<file path="src/rtl/gate_encoder_if.sv">
// gate_encoder_if: record-in / byte-out bus of the gate record serializer.
//   in_valid/in_ready     record handshake (gate_type, id_1, id_2, ctxt, gate_id)
//   out_data/out_valid/out_ready  byte handshake toward the SPI transmit shifter
//   done                  one-cycle pulse after the last byte of a record
// master: record producer / byte consumer.  slave: the encoder.
interface gate_encoder_if #(
  parameter int ID_W     = 24,
  parameter int CTXT_W   = 128,
  parameter int NUM_CTXT = 3
);
  logic                       in_valid;
  logic                       in_ready;
  logic [1:0]                 gate_type;
  logic [ID_W-1:0]            id_1;
  logic [ID_W-1:0]            id_2;
  logic [NUM_CTXT*CTXT_W-1:0] ctxt;
  logic [ID_W-1:0]            gate_id;
  logic [7:0]                 out_data;
  logic                       out_valid;
  logic                       out_ready;
  logic                       done;

  modport master (
    output in_valid, gate_type, id_1, id_2, ctxt, gate_id, out_ready,
    input  in_ready, out_data, out_valid, done
  );

  modport slave (
    input  in_valid, gate_type, id_1, id_2, ctxt, gate_id, out_ready,
    output in_ready, out_data, out_valid, done
  );
endinterface

</file>
<file path="src/rtl/gate_encoder.sv">
// gate_encoder: serializes one parallel gate record into the spi_decoder byte
// stream (type, id_1, id_2, ciphertexts, gate_id; multi-byte fields LSB first).
//   clk, rst  clock and synchronous active-high reset
//   bus       gate_encoder_if.slave (record in, byte stream out, done pulse)
//
// state  | meaning
// IDLE   | waiting for a record, in_ready high
// TYPE   | sending {6'b0, gate_type}
// ID1    | sending id_1 bytes
// ID2    | sending id_2 bytes (not for BUF)
// CTXT   | sending ciphertext bytes (AND only)
// GID    | sending gate_id bytes
module gate_encoder #(
  parameter int ID_W     = 24,
  parameter int CTXT_W   = 128,
  parameter int NUM_CTXT = 3
) (
  input  logic           clk,
  input  logic           rst,
  gate_encoder_if.slave  bus
);
  localparam int ID_B = ID_W / 8;
  localparam int CT_B = CTXT_W / 8;
  localparam int BI_W = (ID_B > 1) ? $clog2(ID_B) : 1;
  localparam int CB_W = (CT_B > 1) ? $clog2(CT_B) : 1;
  localparam int CK_W = (NUM_CTXT > 1) ? $clog2(NUM_CTXT) : 1;

  localparam logic [2:0] S_IDLE = 3'd0;
  localparam logic [2:0] S_TYPE = 3'd1;
  localparam logic [2:0] S_ID1  = 3'd2;
  localparam logic [2:0] S_ID2  = 3'd3;
  localparam logic [2:0] S_CTXT = 3'd4;
  localparam logic [2:0] S_GID  = 3'd5;

  localparam logic [1:0] T_AND = 2'd0;
  localparam logic [1:0] T_BUF = 2'd2;

  logic [2:0]                 state;
  logic [1:0]                 type_q;
  logic [ID_W-1:0]            id1_q;
  logic [ID_W-1:0]            id2_q;
  logic [ID_W-1:0]            gid_q;
  logic [NUM_CTXT*CTXT_W-1:0] ctxt_q;
  logic [BI_W-1:0]            byte_idx;
  // ctxt_cnt = {ctxt_k, ctxt_b}: ciphertext index and byte within it
  logic [CK_W-1:0]            ctxt_k;
  logic [CB_W-1:0]            ctxt_b;
  logic                       out_valid_q;
  logic                       done_q;
  logic [7:0]                 out_data_c;

  logic hs;
  logic last_id;
  logic last_cb;
  logic last_ck;

  assign hs      = out_valid_q && bus.out_ready;
  assign last_id = (byte_idx == BI_W'(ID_B - 1));
  assign last_cb = (ctxt_b == CB_W'(CT_B - 1));
  assign last_ck = (ctxt_k == CK_W'(NUM_CTXT - 1));

  assign bus.in_ready  = (state == S_IDLE);
  assign bus.out_valid = out_valid_q;
  assign bus.done      = done_q;
  assign bus.out_data  = out_data_c;

  // Byte mux is driven from registered state/counters only, so out_data
  // holds naturally while the consumer stalls.
  always_comb begin
    out_data_c = 8'h00;
    case (state)
      S_TYPE:  out_data_c = {6'b0, type_q};
      S_ID1:   out_data_c = id1_q[8*byte_idx +: 8];
      S_ID2:   out_data_c = id2_q[8*byte_idx +: 8];
      S_CTXT:  out_data_c = ctxt_q[8*(int'(ctxt_k)*CT_B + int'(ctxt_b)) +: 8];
      S_GID:   out_data_c = gid_q[8*byte_idx +: 8];
      default: out_data_c = 8'h00;
    endcase
  end

  always_ff @(posedge clk) begin
    if (rst) begin
      state       <= S_IDLE;
      type_q      <= '0;
      id1_q       <= '0;
      id2_q       <= '0;
      gid_q       <= '0;
      ctxt_q      <= '0;
      byte_idx    <= '0;
      ctxt_k      <= '0;
      ctxt_b      <= '0;
      out_valid_q <= 1'b0;
      done_q      <= 1'b0;
    end else begin
      done_q <= 1'b0;
      case (state)
        S_IDLE: begin
          if (bus.in_valid) begin
            type_q      <= bus.gate_type;
            id1_q       <= bus.id_1;
            id2_q       <= bus.id_2;
            gid_q       <= bus.gate_id;
            ctxt_q      <= bus.ctxt;
            byte_idx    <= '0;
            ctxt_k      <= '0;
            ctxt_b      <= '0;
            out_valid_q <= 1'b1;
            state       <= S_TYPE;
          end
        end
        S_TYPE: begin
          if (hs) state <= S_ID1;
        end
        S_ID1: begin
          if (hs) begin
            if (last_id) begin
              byte_idx <= '0;
              state    <= (type_q == T_BUF) ? S_GID : S_ID2;
            end else begin
              byte_idx <= byte_idx + 1'b1;
            end
          end
        end
        S_ID2: begin
          if (hs) begin
            if (last_id) begin
              byte_idx <= '0;
              // reserved type 3 falls through like XOR
              state    <= (type_q == T_AND) ? S_CTXT : S_GID;
            end else begin
              byte_idx <= byte_idx + 1'b1;
            end
          end
        end
        S_CTXT: begin
          if (hs) begin
            if (last_cb) begin
              ctxt_b <= '0;
              if (last_ck) begin
                ctxt_k <= '0;
                state  <= S_GID;
              end else begin
                ctxt_k <= ctxt_k + 1'b1;
              end
            end else begin
              ctxt_b <= ctxt_b + 1'b1;
            end
          end
        end
        S_GID: begin
          if (hs) begin
            if (last_id) begin
              byte_idx    <= '0;
              out_valid_q <= 1'b0;
              done_q      <= 1'b1;
              state       <= S_IDLE;
            end else begin
              byte_idx <= byte_idx + 1'b1;
            end
          end
        end
        default: begin
          state       <= S_IDLE;
          out_valid_q <= 1'b0;
        end
      endcase
    end
  end
endmodule

</file>
<file path="src/flat_wrapper.sv">
// flat-port wrapper written by rule: the top's interface ports become plain ports
module gate_encoder_flat 
#(
  parameter int ID_W     = 24,
  parameter int CTXT_W   = 128,
  parameter int NUM_CTXT = 3
)
  (clk, rst, bus_in_valid, bus_gate_type, bus_id_1, bus_id_2, bus_ctxt, bus_gate_id, bus_out_ready, bus_in_ready, bus_out_data, bus_out_valid, bus_done);
  gate_encoder_if #(.ID_W(ID_W), .CTXT_W(CTXT_W), .NUM_CTXT(NUM_CTXT)) bus_i ();
  input  logic clk;
  input  logic rst;
  input wire logic [$bits(bus_i.in_valid)-1:0] bus_in_valid;
  input wire logic [$bits(bus_i.gate_type)-1:0] bus_gate_type;
  input wire logic [$bits(bus_i.id_1)-1:0] bus_id_1;
  input wire logic [$bits(bus_i.id_2)-1:0] bus_id_2;
  input wire logic [$bits(bus_i.ctxt)-1:0] bus_ctxt;
  input wire logic [$bits(bus_i.gate_id)-1:0] bus_gate_id;
  input wire logic [$bits(bus_i.out_ready)-1:0] bus_out_ready;
  output wire logic [$bits(bus_i.in_ready)-1:0] bus_in_ready;
  output wire logic [$bits(bus_i.out_data)-1:0] bus_out_data;
  output wire logic [$bits(bus_i.out_valid)-1:0] bus_out_valid;
  output wire logic [$bits(bus_i.done)-1:0] bus_done;
  assign bus_i.in_valid = bus_in_valid;
  assign bus_i.gate_type = bus_gate_type;
  assign bus_i.id_1 = bus_id_1;
  assign bus_i.id_2 = bus_id_2;
  assign bus_i.ctxt = bus_ctxt;
  assign bus_i.gate_id = bus_gate_id;
  assign bus_i.out_ready = bus_out_ready;
  assign bus_in_ready = bus_i.in_ready;
  assign bus_out_data = bus_i.out_data;
  assign bus_out_valid = bus_i.out_valid;
  assign bus_done = bus_i.done;
  gate_encoder #(.ID_W(ID_W), .CTXT_W(CTXT_W), .NUM_CTXT(NUM_CTXT)) u_core (.clk(clk), .rst(rst), .bus(bus_i));
endmodule
</file>
<file path="config.mk">
export PLATFORM = ihp-sg13g2
export DESIGN_NAME = gate_encoder_flat
export DESIGN_NICKNAME = d
export VERILOG_FILES = /design/src/rtl/gate_encoder_if.sv /design/src/rtl/gate_encoder.sv /design/src/flat_wrapper.sv
export SDC_FILE = /design/constraint.sdc
export NUM_CORES = 1
export LEC_CHECK = 0
export BUFFER_PORTS_ARGS = -buffer_cell sg13g2_buf_4
export CORE_UTILIZATION = 45
export CTS_CLUSTER_DIAMETER = 200
export DETAILED_ROUTE_END_ITERATION = 7
export PLACE_DENSITY = 0.78
export SETUP_SLACK_MARGIN = 0.02
export SYNTH_ARGS = -nofsm -noshare
export SYNTH_HDL_FRONTEND = slang
export SYNTH_SLANG_ARGS = --single-unit
</file>
<file path="constraint.sdc">
create_clock -name clk -period 1.25 [get_ports clk]
set_input_delay 0.0625 -clock clk [delete_from_list [all_inputs] [get_ports clk]]
set_output_delay 0.0625 -clock clk [all_outputs]
set_load 0.02 [all_outputs]
</file>
==> results.py, run 1 <==
metrics = {
    "sta": {
        "layout_min_cycle_time_ns": 1.995,
        "slew_headroom_pct": 86.26,
        "tightest_slew_ns": 0.3444,
        "skew_ns": 0.007996,
        "finalSetupViolCount": 429,
        "fmax_mhz": 501.2,
        "fin_crit_sh_pct": 159.6,
        "rsz0062_at_grt": "yes",
        "finalSetupTns_ns": -30.45,
        "setup_ws_ns": -0.7452,
        "drv_fanout": 1,
        "drv_slew": 0,
        "finalHoldViolations": 0,
        "whs_ns": 0.2419,
    },
    "cts": {
        "cts_root_buf": "buf_16",
        "cts_tree": "built",
        "numCtsBuffers": 76,
        "path_clk_slew_ns": 0.03,
        "clk_latency_ns": 0.32,
        "cts_buffer_depth": 3,
        "htree_levels": 4,
        "cts.sinks": 471,
    },
    "floorplan": {
        "tapCellCount": 0,
        "coreArea_sq_um": 97300,
        "io_pins": 473,
        "die_y_um": 349.6,
        "die_w_um": 349.6,
        "rows": 82,
        "start_util_pct": 45.77,
        "dieArea_sq_um": 122200,
    },
    "finish": {
        "n_antenna_cell": 0,
        "final_area_sq_um": 72450,
        "drive_above_1_share_pct": 28.44,
        "final_cells": 4275,
        "final_nets": 4733,
        "area_growth_pct": 62.68,
        "utilization_pct": 74.46,
        "n_fill_cell": 3439,
    },
    "yosys": {
        "synth_ff_type": "dfrbpq_1",
        "synth_area_leaders": "dfrbpq_1, nand2_1, a21oi_1",
        "synth_cells": 2499,
        "synth_top_area_share_pct": 51.81,
        "yosysTopAreaCell": "dfrbpq_1",
        "ys_ff_latch": 471,
        "netlist_area_sq_um": 44530,
        "yosys_warnings": 1,
        "synth.distinct_cells": 37,
        "synth_commonest_cells": "nand2_1, a21oi_1, dfrbpq_1",
        "syn_avg_cell_area_sq_um": 17.82,
        "yosysMostFrequentCell": "nand2_1",
        "seq_area_frac_synth_pct": 51.81,
    },
    "critical_path": {
        "worstPathRequired_ns": 1.19,
        "worst_ep_arrival_time_ns": 1.93,
        "crit_path_end_kind": "output port",
        "reg2reg_depth": 11,
        "slowest_stage": "nand3_1",
        "cp-start-kind": "register",
        "path_cells": "buf_8 -> buf_2 -> mux4_1 -> and2_1 -> a21oi_2 -> o21ai_1 -> o21ai_1 -> nand3_1 -> buf_4 -> buf_4",
        "crit_family": "buffers and inverters",
        "cp.depth": 10,
        "critical_path_class": "register to output port",
        "path_buf_inv": 4,
        "crit_fanout": 5,
        "max_stage_delay_ns": 0.27,
    },
    "global_route": {
        "antenna_found_initial": 0,
        "grt_max_degree": 17,
        "grt_pass1_wl_um": 215400,
        "overflow": 0,
        "grt_pass1_vias": 25500,
        "grt_usage_pct": 15.80,
    },
    "placed_design": {
        "dp_cells": 3697,
        "routabilityCongestion": 0.5783,
        "io_buffers": 472,
        "place_ws_ns": -0.5572,
        "placed_area_sq_um": 56510,
        "dpl.hpwl_um": 99240,
    },
    "min_path": {
        "min_path_cells": 6,
        "hp-class": "input port to register",
    },
    "route": {
        "dr.pass1.iters": 5,
        "wirelength_um": 169400,
        "drc": 0,
        "ant_nets": 0,
        "viasPerCell": 6.431,
        "wl_per_cell_um": 39.63,
        "drt_iter0_markers": 2860,
        "vias": 27490,
    },
    "pwr": {
        "internal-power_mw": 34.75,
        "switching_power_mw": 8.382,
        "pwr-share-clk_pct": 33.3,
        "pwr-share-comb_pct": 15.2,
        "power.share.sequential_pct": 51.5,
        "powerDensity_nw_per_um2": 595.4,
        "swShare_pct": 19.43,
        "ir_drop_uv": 23590,
        "p_leak_nw": 2414,
        "power.total_mw": 43.14,
    },
    "run_status": {
        "status": "finished with violations",
        "violations": "fanout limit, setup timing",
    },
    "job": {
        "max_cap_violations": 0,
    },
}
## final timing paths
path,from,to,slack (ns)
max,u_core.ctxt_b[0]$_SDFFE_PP0P_,bus_out_data[7],-0.75
min,bus_in_valid,u_core.bus.out_valid$_SDFFE_PP0P_,0.24
max reg2reg,u_core.state[1]$_SDFFE_PP0P_,u_core.ctxt_q[177]$_SDFFE_PP0P_,-0.17
min reg2reg,u_core.ctxt_q[353]$_SDFFE_PP0P_,u_core.ctxt_q[353]$_SDFFE_PP0P_,0.30
## placed cells by master, fill, tap and decap left out, types with 6 or more instances in the layout
master	synthesis	routed
nand2_1	948	758
buf_4	69	502
tiehi	1	471
dfrbpq_1	471	463
dlygate4sd3_1	0	460
a21oi_1	485	348
buf_1	55	218
nand2_2	1	191
buf_16	8	144
a21oi_2	1	138
buf_8	65	118
mux4_1	91	91
buf_2	24	84
mux2_1	55	51
o21ai_1	36	36
nor2_1	32	28
a22oi_1	26	26
nand3_1	21	21
nor2b_1	16	15
and2_1	14	13
nand2b_1	14	13
nor3_1	13	9
dfrbpq_2	0	8
inv_1	6	7
a221oi_1	7	7
nor3_2	2	6
nor2_2	2	6
nand4_1	6	6
## cell families (layout without fill, tap and decap cells)
group	count (synthesis)	after routing	share of synthesized area, %
buf+inv	228	1534	7.981
flops	471	471	51.81
compound gates	556	556	11.54
mux	146	146	10.03
xor+xnor	1	1	0.03259
simple gates	1096	1096	18.59
other cells	1	471	0.01630
## final cells by class
cell class / count / area, sq um / share of cell area, %
inverter: 7 / 39.92 / 0.05510
clock buffer: 81 / 3674 / 5.071
clock inverter: 1 / 5.443 / 0.007513
timing repair buffer: 1445 / 22780 / 31.45
sequential: 471 / 23090 / 31.87
multi-input combinational: 1799 / 19440 / 26.83
tie: 471 / 3418 / 4.718
## sequential cells by signal, summed over array words and instances, names as in the netlist
name	flops
u_core.bus.done	1
u_core.id1_q	24
u_core.ctxt_b	4
u_core.type_q	2
u_core.gid_q	24
u_core.state	3
u_core.ctxt_q	384
u_core.byte_idx	2
u_core.bus.out_valid	1
u_core.ctxt_k	2
u_core.id2_q	24
## tightest hold or removal path, cell delays in order
cell	delay (ns)
buf_4	0.07
nand2_2	0.06
buf_8	0.08
buf_8	0.08
buf_4	0.11
a21oi_1	0.06
## power by group through the flow
| stage | logic (mW) | registers, mW | clock network [mW] |
|---|---|---|---|
| 6_report | 6.55 | 22.2 | 14.4 |
| 5_1_grt | 6.85 | 22.3 | 14.8 |
| 4_1_cts | 4.99 | 22.1 | 14.1 |
| 3_5_place_dp | 3.83 | 22.3 | 0 |
| 3_3_place_gp | 3.75 | 22.3 | 0 |
| 2_1_floorplan | 2.21 | 22.1 | 0 |
## metal layers
layer,part of all wire [%],global-route usage (%),up-vias,routed length [um]
Metal3,36,21.39,2163,61830
Metal1,-,-,12040,-
Metal2,50,40.20,13270,84100
Metal5,0.043,0,-,73
Metal4,14,3.828,18,23420
## repair_timing
item,CTS,global route
resized for setup,177,467
endpoints found under the hold margin,460,0
pin swaps,39,150
hold buffers,460,0
setup endpoints to repair,472,446
setup buffers,14,25
Note: power is estimated with default switching activity, not from simulation.
==> run 2, diff against run 1 <==
--- a/config.mk
+++ b/config.mk
@@ -5,11 +5,11 @@
 export SDC_FILE = /design/constraint.sdc
 export NUM_CORES = 1
 export LEC_CHECK = 0
-export BUFFER_PORTS_ARGS = -buffer_cell sg13g2_buf_4
-export CORE_UTILIZATION = 45
+export BUFFER_PORTS_ARGS = -buffer_cell sg13g2_buf_2
+export CORE_UTILIZATION = 40
 export CTS_CLUSTER_DIAMETER = 200
 export DETAILED_ROUTE_END_ITERATION = 7
-export PLACE_DENSITY = 0.78
+export PLACE_DENSITY = 0.72
 export SETUP_SLACK_MARGIN = 0.02
 export SYNTH_ARGS = -nofsm -noshare
 export SYNTH_HDL_FRONTEND = slang
==> results.py, run 2 (synthesis results as in run 1) <==
metrics = {
    "run_status": {
        "status": "finished with violations",
        "violations": "fanout limit, setup timing",
    },
    "finish": {
        "utilization_pct": 70.91,
        "final_nets": 4793,
        "final_common_cell": "nand2_2",
        "regMostFlops": "u_core.ctxt_q",
        "drive_above_1_share_pct": 46.71,
        "area_growth_pct": 74.44,
        "largest_reg_flops": 384,
        "n_antenna_cell": 0,
        "final_cells": 4335,
        "final_area_sq_um": 77690,
        "final_cell_mix": "nand2_2, buf_2, tiehi",
    },
    "cts": {
        "cts.sinks": 471,
        "path_clk_slew_ns": 0.03,
        "cts_buffer_depth": 3,
        "clk_latency_ns": 0.35,
        "htree_levels": 4,
        "cts_tree": "built",
        "numCtsBuffers": 76,
        "cts_root_buf": "buf_16",
    },
    "placed_design": {
        "dp_cells": 3695,
        "routabilityCongestion": 0.5957,
        "placed_area_sq_um": 53580,
        "dpl.hpwl_um": 99080,
        "place_ws_ns": -0.5295,
        "io_buffers": 472,
    },
    "critical_path": {
        "crit_path_end_kind": "output port",
        "critical_path_class": "register to output port",
        "worstPathRequired_ns": 1.19,
        "crit_fanout": 8,
        "reg2reg_depth": 12,
        "worst_ep_arrival_time_ns": 1.93,
        "cp-start-kind": "register",
    },
    "global_route": {
        "grt_pass1_wl_um": 222200,
        "grt_max_degree": 17,
        "overflow": 0,
        "grt_pass1_vias": 26160,
        "grt_usage_pct": 14.66,
        "antenna_found_initial": 2,
    },
    "floorplan": {
        "rows": 87,
        "die_w_um": 368.7,
        "coreArea_sq_um": 109600,
        "die_y_um": 368.7,
        "dieArea_sq_um": 135900,
        "io_pins": 473,
        "tapCellCount": 0,
        "start_util_pct": 40.65,
    },
    "route": {
        "ant_nets": 0,
        "wirelength_um": 174500,
        "wl_metal4_um": 20550,
        "metal2_length_um": 88540,
        "dr.pass1.iters": 5,
        "top_layer_used": "Metal5",
        "vias": 27540,
        "drc": 0,
        "viasPerCell": 6.353,
        "drt_iter0_markers": 2317,
        "wl_per_cell_um": 40.25,
        "route.metal3.wl_um": 65160,
    },
    "sta": {
        "finalSetupViolCount": 459,
        "fmax_mhz": 501.1,
        "whs_ns": 0.2836,
        "rsz0062_at_grt": "yes",
        "skew_ns": 0.01803,
        "drv_slew": 0,
        "layout_min_cycle_time_ns": 1.996,
        "fin_crit_sh_pct": 159.7,
        "setup_ws_ns": -0.7456,
        "finalHoldViolations": 0,
        "drv_fanout": 1,
        "finalSetupTns_ns": -36.93,
        "slew_headroom_pct": 88.23,
        "tightest_slew_ns": 0.2950,
    },
    "pwr": {
        "ir_drop_uv": 14820,
        "power.total_mw": 45.10,
        "p_leak_nw": 2986,
        "powerDensity_nw_per_um2": 580.5,
    },
    "min_path": {
        "min_path_cells": 4,
        "hp-class": "input port to register",
    },
    "job": {
        "max_cap_violations": 0,
    },
}
## run 2: layout make-up
class	instances	area, sq um
Clock buffer	81	3674
Clock inverter	1	5.443
Fill cell	4034	31860
Inverter	7	39.92
Multi-Input combinational cell	1799	22680
Sequential cell	471	23080
Tie cell	471	3418
Timing Repair Buffer	1505	24790
## run 2: metal layers
layer,track usage [%],vias up
Metal1,-,12190
Metal3,20.67,1935
Metal5,0,-
Metal2,37.28,13390
Metal4,2.599,31
## run 2: critical path, stage by stage, from the launching register on
cell and delay (ns):
dfrbpq_2 0.24, buf_8 0.12, buf_16 0.09, buf_16 0.07, mux4_1 0.24, mux2_1 0.16, nand2_2 0.05, o21ai_1 0.08
buf_4 0.10, a22oi_1 0.10, nand3_1 0.19, buf_2 0.16
## run 2: final timing paths
| check | from | endpoint | slack, ns |
|---|---|---|---|
| worst max-delay path | u_core.ctxt_b[0]$_SDFFE_PP0P_ | bus_out_data[3] | -0.75 |
| worst min register to register | u_core.ctxt_q[281]$_SDFFE_PP0P_ | u_core.ctxt_q[281]$_SDFFE_PP0P_ | 0.29 |
| worst max register to register | u_core.state[0]$_SDFFE_PP0P_ | u_core.ctxt_q[129]$_SDFFE_PP0P_ | -0.18 |
| worst min-delay path | bus_ctxt[268] | u_core.ctxt_q[268]$_SDFFE_PP0P_ | 0.28 |
## run 2: power breakdown
part	internal [mW]	switching [mW]
Sequential	21.7	0.594
Combinational	4.71	3.55
Clock	9.42	5.09
Total	35.9	9.24
## run 2: what timing repair did
action | CTS | global route
resized for setup | 989 | 787
pin swaps | 316 | 298
setup buffers | 47 | 78
hold endpoints to repair | 461 | 0
endpoints found under the setup margin | 469 | 473
hold buffers | 460 | 0
==> run 3, diff against run 2 <==
--- a/config.mk
+++ b/config.mk
@@ -14,3 +14,4 @@
 export SYNTH_ARGS = -nofsm -noshare
 export SYNTH_HDL_FRONTEND = slang
 export SYNTH_SLANG_ARGS = --single-unit
+export TNS_END_PERCENT = 20
==> results.py, run 3 (synthesis results as in run 1) <==
metrics = {
    "run_status": {
        "status": "finished with violations",
        "violations": "fanout limit, setup timing",
    },
    "route": {
        "vias": 26130,
        "wl_metal4_um": 17020,
        "route.metal3.wl_um": 60550,
        "ant_nets": 0,
        "metal2_length_um": 78740,
        "dr.pass1.iters": 5,
        "wirelength_um": 156700,
        "viasPerCell": 6.071,
        "wl_per_cell_um": 36.41,
        "drc": 0,
        "drt_iter0_markers": 2426,
    },
    "floorplan": {
        "die_y_um": 368.7,
        "coreArea_sq_um": 109600,
        "tapCellCount": 0,
        "start_util_pct": 40.65,
        "die_w_um": 368.7,
        "rows": 87,
        "io_pins": 473,
        "dieArea_sq_um": 135900,
    },
    "sta": {
        "rsz0062_at_grt": "yes",
        "finalHoldViolations": 0,
        "setup_ws_ns": -0.7611,
        "skew_ns": 0.01720,
        "drv_fanout": 1,
        "drv_slew": 0,
        "finalSetupViolCount": 397,
        "fmax_mhz": 497.2,
        "slew_headroom_pct": 85.04,
        "fin_crit_sh_pct": 160.9,
        "layout_min_cycle_time_ns": 2.011,
        "tightest_slew_ns": 0.3750,
    },
    "finish": {
        "multi_input_area_sq_um": 19480,
        "largest_reg_flops": 384,
        "final_nets": 4761,
        "final_cell_mix": "nand2_1, buf_2, tiehi",
        "final_common_cell": "nand2_1",
        "regMostFlops": "u_core.ctxt_q",
        "area_growth_pct": 59.84,
        "final_area_sq_um": 71180,
        "final_cells": 4304,
        "n_fill_cell": 4663,
        "seq_area_sq_um": 23080,
        "drive_above_1_share_pct": 28.86,
    },
    "critical_path": {
        "crit_top_cell": "buf_16",
        "crit_path_end_kind": "output port",
        "max_stage_delay_ns": 0.33,
        "slowest_stage": "nand4_1",
        "crit_family": "buffers and inverters",
        "crit_fanout": 8,
        "worstPathRequired_ns": 1.19,
        "path_buf_inv": 5,
        "critical_path_class": "register to output port",
        "path_cells": "buf_16 -> buf_16 -> buf_16 -> buf_2 -> mux4_1 -> mux2_2 -> nand2_1 -> nand4_1 -> buf_2",
        "cp-start-kind": "register",
        "worst_ep_arrival_time_ns": 1.95,
    },
    "global_route": {
        "grt_usage_pct": 13.39,
        "grt_pass1_wl_um": 203900,
        "grt_max_degree": 17,
        "grt_pass1_vias": 25120,
        "overflow": 0,
        "antenna_found_initial": 1,
    },
    "cts": {
        "cts_root_buf": "buf_16",
        "numCtsBuffers": 76,
        "htree_levels": 4,
        "cts.sinks": 471,
        "cts_tree": "built",
        "path_clk_slew_ns": 0.03,
        "cts_buffer_depth": 3,
        "clk_latency_ns": 0.33,
    },
    "job": {
        "max_cap_violations": 0,
    },
    "placed_design": {
        "io_buffers": 472,
        "dpl.hpwl_um": 97980,
        "dp_cells": 3699,
        "routabilityCongestion": 0.5995,
        "placed_area_sq_um": 53620,
    },
    "min_path": {
        "hp-class": "input port to register",
    },
    "pwr": {
        "powerDensity_nw_per_um2": 603.1,
        "p_leak_nw": 3191,
        "power.total_mw": 42.93,
        "ir_drop_uv": 13040,
    },
}
run 3: cell types whose count changed in the layout (fill, tap and decap cells not counted), moves of 3 or more:
cell / delta
nand2_2: -468
nand2_1: +468
buf_16: -89
a21oi_1: +266
nor3_2: -3
buf_2: +17
buf_8: +7
a21oi_2: -266
buf_1: +10
nor3_1: +3
buf_4: +24
run 3: routing by layer:
layer / vias up / track usage (%) / share of wire (%)
Metal4: 38 / 2.175 / 11
Metal3: 1662 / 19.39 / 39
Metal1: 12100 / - / -
Metal2: 12330 / 33.46 / 50
Metal5: - / 0.1198 / 0.26
run 3: worst paths after layout:
path	startpoint	to	slack, ns	cells after the start
worst max-delay path	u_core.ctxt_b[0]$_SDFFE_PP0P_	bus_out_data[4]	-0.76	9
worst max register to register	u_core.state[2]$_SDFFE_PP0P_	u_core.ctxt_q[195]$_SDFFE_PP0P_	-0.19	11
worst min register to register	u_core.ctxt_q[143]$_SDFFE_PP0P_	u_core.ctxt_q[143]$_SDFFE_PP0P_	0.29	2
worst min-delay path	rst	u_core.state[2]$_SDFFE_PP0P_	0.08	3
run 3: through the flow:
stage                     setup slack (ns)  utilization [%]  setup TNS [ns]  hold slack, ns
final                              -0.7611            64.98          -28.78         0.07660
after global routing               -0.9317            64.98          -59.52         0.04429
after CTS                          -0.7886            60.64          -20.40         0.04668
after detailed placement           -0.4448            48.94          -60.69          0.2362
after global placement             -0.4487            48.92          -56.25          0.2351
after floorplan                    0.01637                -               0          0.1683
run 3: timing repair:
item,4_1_cts,5_1_grt
gates resized for setup,231,591
hold buffers,459,0
endpoints found under the setup margin,468,472
hold endpoints to repair,459,0
pin swaps,43,142
setup buffers,18,50
run 3: worst reg2reg max path, stage by stage, from the launching register on:
cell and delay (ns):
dfrbpq_2 0.19, buf_8 0.08, buf_8 0.07, nor3_2 0.10, and2_2 0.19, buf_2 0.11
buf_8 0.09, buf_8 0.09, buf_8 0.08, buf_1 0.11, nand2_1 0.13, a21oi_2 0.09
run 3: layout make-up:
cell class | count | area share (%)
Tie cell | 471 | 4.802
Timing Repair Buffer | 1473 | 30.17
Inverter | 7 | 0.05608
Antenna cell | 1 | 0.007647
Clock buffer | 81 | 5.162
Clock inverter | 1 | 0.007647
Multi-Input combinational cell | 1799 | 27.37
Sequential cell | 471 | 32.43
run 3: where the power goes:
group	internal (mW)	switching [mW]	total, mW
clock	9.41	4.91	14.3
sequential	21.7	0.486	22.2
combinational	3.56	2.83	6.39
total	34.7	8.23	42.9
